[src/rtl/colour_map_stream.sv]
// Iteration-count to RGB mapper: normalise against frame max_iter, add the
// colour-cycling offset, apply a palette, and present registered RGB + markers.
module colour_map_stream #(
  parameter int                      MAX_ITER_WIDTH = 16,
  parameter int                      COLOUR_WIDTH   = 8,
  parameter logic [COLOUR_WIDTH-1:0] INV_KNEE       = 8'h3C
) (
  input  logic                      clk_i,
  input  logic                      rst_i,
  input  logic                      valid_i,
  output logic                      ready_o,
  input  logic [MAX_ITER_WIDTH-1:0] iter_i,
  input  logic                      sof_i,
  input  logic                      eol_i,
  input  logic [MAX_ITER_WIDTH-1:0] max_iter_i,
  input  logic [1:0]                palette_i,
  input  logic                      cycle_en_i,
  input  logic [COLOUR_WIDTH-1:0]   cycle_step_i,
  output logic                      valid_o,
  input  logic                      ready_i,
  output logic [COLOUR_WIDTH-1:0]   r_o,
  output logic [COLOUR_WIDTH-1:0]   g_o,
  output logic [COLOUR_WIDTH-1:0]   b_o,
  output logic                      sof_o,
  output logic                      eol_o
);
  localparam int MW = MAX_ITER_WIDTH;
  localparam int C  = COLOUR_WIDTH;

  typedef struct packed {
    logic         sof;
    logic         eol;
    logic [C-1:0] r;
    logic [C-1:0] g;
    logic [C-1:0] b;
  } pix_t;

  logic [3:1] vld_pipe;
  logic       adv1, adv2, adv3, in_fire;

  assign adv3    = !vld_pipe[3] || ready_i;
  assign adv2    = !vld_pipe[2] || adv3;
  assign adv1    = !vld_pipe[1] || adv2;
  assign ready_o = adv1;
  assign in_fire = valid_i && ready_o;
  assign valid_o = vld_pipe[3];

  // Frame configuration, latched on each accepted sof beat
  logic [MW-1:0] max_q;
  logic [1:0]    pal_q;
  logic [C-1:0]  acc_q, off_q;

  always_ff @(posedge clk_i) begin
    if (rst_i) begin
      max_q <= '0;
      pal_q <= '0;
      acc_q <= '0;
      off_q <= '0;
    end else if (in_fire && sof_i) begin
      max_q <= max_iter_i;
      pal_q <= palette_i;
      off_q <= acc_q;
      acc_q <= acc_q + (cycle_en_i ? cycle_step_i : '0);
    end
  end

  // The sof beat itself must see its own frame's config, so bypass the latches
  logic [MW-1:0]   eff_max;
  logic [1:0]      eff_pal;
  logic [C-1:0]    eff_off;
  logic [MW+C-1:0] wide_iter, s_wide;
  logic [C-1:0]    v_in;
  logic            black_in;
  int              p;

  always_comb begin
    eff_max   = sof_i ? max_iter_i : max_q;
    eff_pal   = sof_i ? palette_i  : pal_q;
    eff_off   = sof_i ? acc_q      : off_q;
    p         = 0;
    for (int i = 0; i < MW; i++)
      if (eff_max[i]) p = i;
    wide_iter = {{C{1'b0}}, iter_i};
    if (p >= C - 1) s_wide = wide_iter >> (p - (C - 1));
    else            s_wide = wide_iter << ((C - 1) - p);
    v_in      = s_wide[C-1:0] + eff_off;
    black_in  = (eff_max == '0) || (iter_i >= eff_max);
  end

  // S1: normalised value plus the per-beat config it needs downstream
  logic [C-1:0] s1_v;
  logic         s1_black, s1_sof, s1_eol;
  logic [1:0]   s1_pal;

  always_ff @(posedge clk_i) begin
    if (rst_i) begin
      s1_v     <= '0;
      s1_black <= 1'b0;
      s1_sof   <= 1'b0;
      s1_eol   <= 1'b0;
      s1_pal   <= '0;
    end else if (in_fire) begin
      s1_v     <= v_in;
      s1_black <= black_in;
      s1_sof   <= sof_i;
      s1_eol   <= eol_i;
      s1_pal   <= eff_pal;
    end
  end

  // S2 palette lookup
  logic [C-1:0] inv;
  pix_t         pal_pix, s2_pix, s3_pix;

  always_comb begin
    inv         = (s1_v <= INV_KNEE) ? INV_KNEE - s1_v : '0;
    pal_pix     = '0;
    pal_pix.sof = s1_sof;
    pal_pix.eol = s1_eol;
    if (!s1_black) begin
      unique case (s1_pal)
        2'd0:    begin pal_pix.r = s1_v; pal_pix.g = s1_v; pal_pix.b = inv;  end
        2'd1:    begin pal_pix.r = s1_v; pal_pix.g = inv;  pal_pix.b = s1_v; end
        2'd2:    begin pal_pix.r = inv;  pal_pix.g = s1_v; pal_pix.b = s1_v; end
        default: begin pal_pix.r = s1_v; pal_pix.g = s1_v; pal_pix.b = s1_v; end
      endcase
    end
  end

  always_ff @(posedge clk_i) begin
    if (rst_i) begin
      s2_pix <= '0;
      s3_pix <= '0;
    end else begin
      if (adv2 && vld_pipe[1]) s2_pix <= pal_pix;
      if (adv3 && vld_pipe[2]) s3_pix <= s2_pix;
    end
  end

  always_ff @(posedge clk_i) begin
    if (rst_i) begin
      vld_pipe <= '0;
    end else begin
      if (adv1) vld_pipe[1] <= in_fire;
      if (adv2) vld_pipe[2] <= vld_pipe[1];
      if (adv3) vld_pipe[3] <= vld_pipe[2];
    end
  end

  assign r_o   = s3_pix.r;
  assign g_o   = s3_pix.g;
  assign b_o   = s3_pix.b;
  assign sof_o = s3_pix.sof;
  assign eol_o = s3_pix.eol;

endmodule

[config.mk]
export PLATFORM = ihp-sg13g2
export DESIGN_NAME = colour_map_stream
export DESIGN_NICKNAME = d
export VERILOG_FILES = /design/src/rtl/colour_map_stream.sv
export SDC_FILE = /design/constraint.sdc
export NUM_CORES = 1
export LEC_CHECK = 0
export BUFFER_PORTS_ARGS = -buffer_cell sg13g2_buf_4
export CORE_UTILIZATION = 45
export CTS_CLUSTER_SIZE = 4
export DETAILED_ROUTE_END_ITERATION = 10
export PLACE_DENSITY = 0.63
export SLEW_MARGIN = 15
export SYNTH_ARGS = -nofsm -noshare
export SYNTH_HDL_FRONTEND = slang
export SYNTH_SLANG_ARGS = --single-unit
[constraint.sdc]
create_clock -name clk_i -period 3.8 [get_ports clk_i]
set_input_delay 0.19 -clock clk_i [delete_from_list [all_inputs] [get_ports clk_i]]
set_output_delay 0.19 -clock clk_i [all_outputs]
set_load 0.01 [all_outputs]
==> impl_metrics.yaml <==
floorplanning:
  die_area_um2: 41920
  taps: 0
  pin_count: 77
  die_height_um: 204.8
  die_w_um: 204.8
  start_util: 0.4601
  core_region_area_um2: 28180
  row_count: 44
worst_hold_path:
  hold_class: "in2reg"
  min_to: "pal_q[0]$_SDFFE_PP0P_"
  min_path_cells: 2
  hold_start: "rst_i"
setup_path:
  r2r_cells: 15
  timing.rr.start: "max_q[6]$_SDFFE_PP0P_"
  arrival_ps: 3300
  r2r_setup_slack_ps: 780
  criticalPathCategory: "in2reg"
  required_ps: 3970
  cp-end-kind: "flip-flop"
  r2r-end: "s1_v[7]$_SDFFE_PP0P_"
  crit_fanout: 8
  crit_path_start_kind: "primary input"
route:
  vias_per_cell: 5.874
  drc: 0
  num_vias: 6567
  wl_per_cell_um: 22.42
  totalWireLength_um: 25070
  first_pass_iters: 5
  detail-route-antenna-nets: 0
  drtIter0Drc: 362
grt:
  grt-ovfl-total: 0
  grt_pass1_vias: 6626
  grt_first_pass_wirelength_um: 40630
  grt_use_total: 0.08150
  grt_max_degree: 17
  antenna_found_initial: 0
cts:
  postCtsSetupRepairBufs: 0
  numCtsBuffers: 17
  root_buffer: "buf_8"
  cts_max_level: 4
  cts_sinks: 102
  cts_tree: "done"
  post_cts_resize_count: 0
  cts_hold_buf: 0
  clk_path_buf_depth: 2
  clkSlewWorstSetupHoldPaths_ps: 30
  clk_latency_ps: 310
synthesis:
  synthesis.area_um2: 12970
  synthCells: 930
  synth_seq_area_share: 0.3854
  synth_cell_types: 39
  synth-warning-count: 1
  synth_top_flop_cell: "dfrbpq_1"
  synth_area_per_cell_um2: 13.94
  ys_seq_elements: 102
finish:
  antenna_cells: 0
  nNetsFinal: 1159
  area_growth_pct: 18.09
  layout-drive-gt1-share: 0.09928
  final_cells: 1118
  fin_util: 0.5434
pwr:
  p_int_w: 0.002361
  finalPower_w: 0.002995
  irDropWorstVdd_mv: 2.791
  pwr-share-clk: 0.320
  power_density_nw_per_um2: 195.6
  p_sw_frac: 0.2113
  seq_power_share: 0.511
  p_leak_nw: 871.1
  netSwitchingPower_w: 0.0006329
  p_comb_frac: 0.169
job:
  drv_cap: 0
place:
  dp_hpwl_um: 20550
  io_buffers: 76
  dp_cells: 1091
  gp_congestion: 0.5318
outcome:
  status: "complete, but fails checks"
  violations: "max-fanout violations"
sta:
  tns_ps: 0
  rsz0062_at_grt: "false"
  drv_fanout: 1
  timing.hold.ws_ps: 40.86
  report.final.slew_viol_count: 0
  tightest_slew_ps: 495.0
  fmax_ghz: 0.3197
  maxSlewHeadroom: 0.8026
  fin_crit_ps: 3128
  finalHoldViolCount: 0
  fin_skew_ps: 23.02
  fin_crit_sh: 0.8230
  setup_viol: 0
routing by layer:
metal   GRT usage  vias to the layer above  routed length, um  part of all wire
Metal1          -                     3534                  -                 -
Metal2     0.2007                     2882              13000              0.52
Metal3     0.1285                      151              10980              0.44
Metal4   0.004982                        0               1088             0.043
Metal5          0                        -                  0                 0
worst max-delay path by stage:
stage	start	slack, ps	to	cells after the start
3_3_place_gp	sof_i	560	s1_v[7]$_SDFFE_PP0P_	17
4_1_cts	sof_i	740	s1_v[7]$_SDFFE_PP0P_	17
3_5_place_dp	sof_i	440	s1_v[7]$_SDFFE_PP0P_	17
2_1_floorplan	sof_i	1340	s1_v[7]$_SDFFE_PP0P_	18
5_1_grt	sof_i	430	s1_v[7]$_SDFFE_PP0P_	17
6_report	sof_i	670	s1_v[7]$_SDFFE_PP0P_	17
placed cells by master (no fill, tap or decap), types with 11 or more instances in the layout:
master / Yosys / layout
nand2_1: 169 / 169
dfrbpq_1: 102 / 102
tiehi: 1 / 102
a21oi_1: 100 / 100
nor2_1: 86 / 86
buf_4: 8 / 76
o21ai_1: 74 / 74
buf_1: 63 / 65
inv_1: 32 / 42
nor3_1: 32 / 32
a22oi_1: 28 / 28
nand3_1: 26 / 26
mux2_1: 23 / 23
nand2b_1: 22 / 22
xnor2_1: 19 / 19
a221oi_1: 19 / 19
nor2b_1: 18 / 18
and2_1: 16 / 16
buf_16: 2 / 16
or2_1: 11 / 11
registers in the layout, summed over array words and instances, names as in the netlist:
name and count:
s1_black 1, s1_pal 2, s1_eol 1, s1_sof 1, sof_o 1, r_o 8
off_q 8, acc_q 8, vld_pipe 3, max_q 16, s2_pix 26, eol_o 1
s1_v 8, g_o 8, b_o 8, pal_q 2
layout make-up:
class                   instances  area [um2]
repair buffers                142        1584
clock inverters                10       54.43
multi-input cells             713        7014
flip-flops and latches        102        4997
clock buffers                  17       749.3
tie cells                     102       740.3
inverters                      32       174.2
fillers                      1655       12870
power by group through the flow:
stage / Combinational (W) / Clock (W) / Sequential, W
2_1_floorplan: 0.000409 / 0 / 0.00153
3_3_place_gp: 0.000500 / 0 / 0.00154
3_5_place_dp: 0.000500 / 0 / 0.00154
4_1_cts: 0.000502 / 0.000982 / 0.00153
5_1_grt: 0.000561 / 0.00103 / 0.00153
6_report: 0.000506 / 0.000959 / 0.00153
synthesized netlist by cell type (all sizes together), types with 6 or more instances:
cell type | instances | share of area
nor2 | 87 | 0.049
nand2 | 172 | 0.097
a21o | 6 | 0.0059
mux4 | 10 | 0.029
and2 | 16 | 0.011
or2 | 11 | 0.0077
dfrbpq | 102 | 0.39
buf | 82 | 0.060
nand2b | 25 | 0.019
o21ai | 74 | 0.052
mux2 | 25 | 0.035
a22oi | 28 | 0.023
a221oi | 19 | 0.021
inv | 32 | 0.013
nor3 | 33 | 0.024
nand3b | 9 | 0.0088
xor2 | 8 | 0.0090
nor4 | 9 | 0.0092
nor2b | 20 | 0.015
a21oi | 103 | 0.073
xnor2 | 19 | 0.021
nand3 | 26 | 0.018
per-stage QoR:
step	cell area (um2)	setup WS, ps
after detailed placement	14510	439.4
after CTS	15310	739.1
final	15310	672.5
after floorplan	13700	1337
after global routing	15310	428.4
after global placement	14510	555.2
worst max-delay path, stage by stage:
cell and delay [ps]:
buf_4 80, buf_1 150, buf_1 170, nor2_1 110, nand4_1 120, a22oi_1 190, nor2_1 80, o21ai_1 410
mux4_1 360, a221oi_1 430, nor2_1 180, a221oi_1 220, nand4_1 210, a21o_1 170, a22oi_1 100, nor3_2 70
a21oi_2 50
cell families (layout without fill, tap and decap cells):
kind of cell              after synthesis  count (layout)  synth area share
and+or+nand+nor                       421             421            0.2703
AOI/OAI and AO/OA                     230             230            0.1757
buffers and inverters                 114             201           0.07318
DFF                                   102             102            0.3854
muxes                                  35              35           0.06465
xor gates and xnor gates               27              27           0.03022
other                                   1             102         0.0005597
No activity file was read; power rests on OpenSTA's default activity.
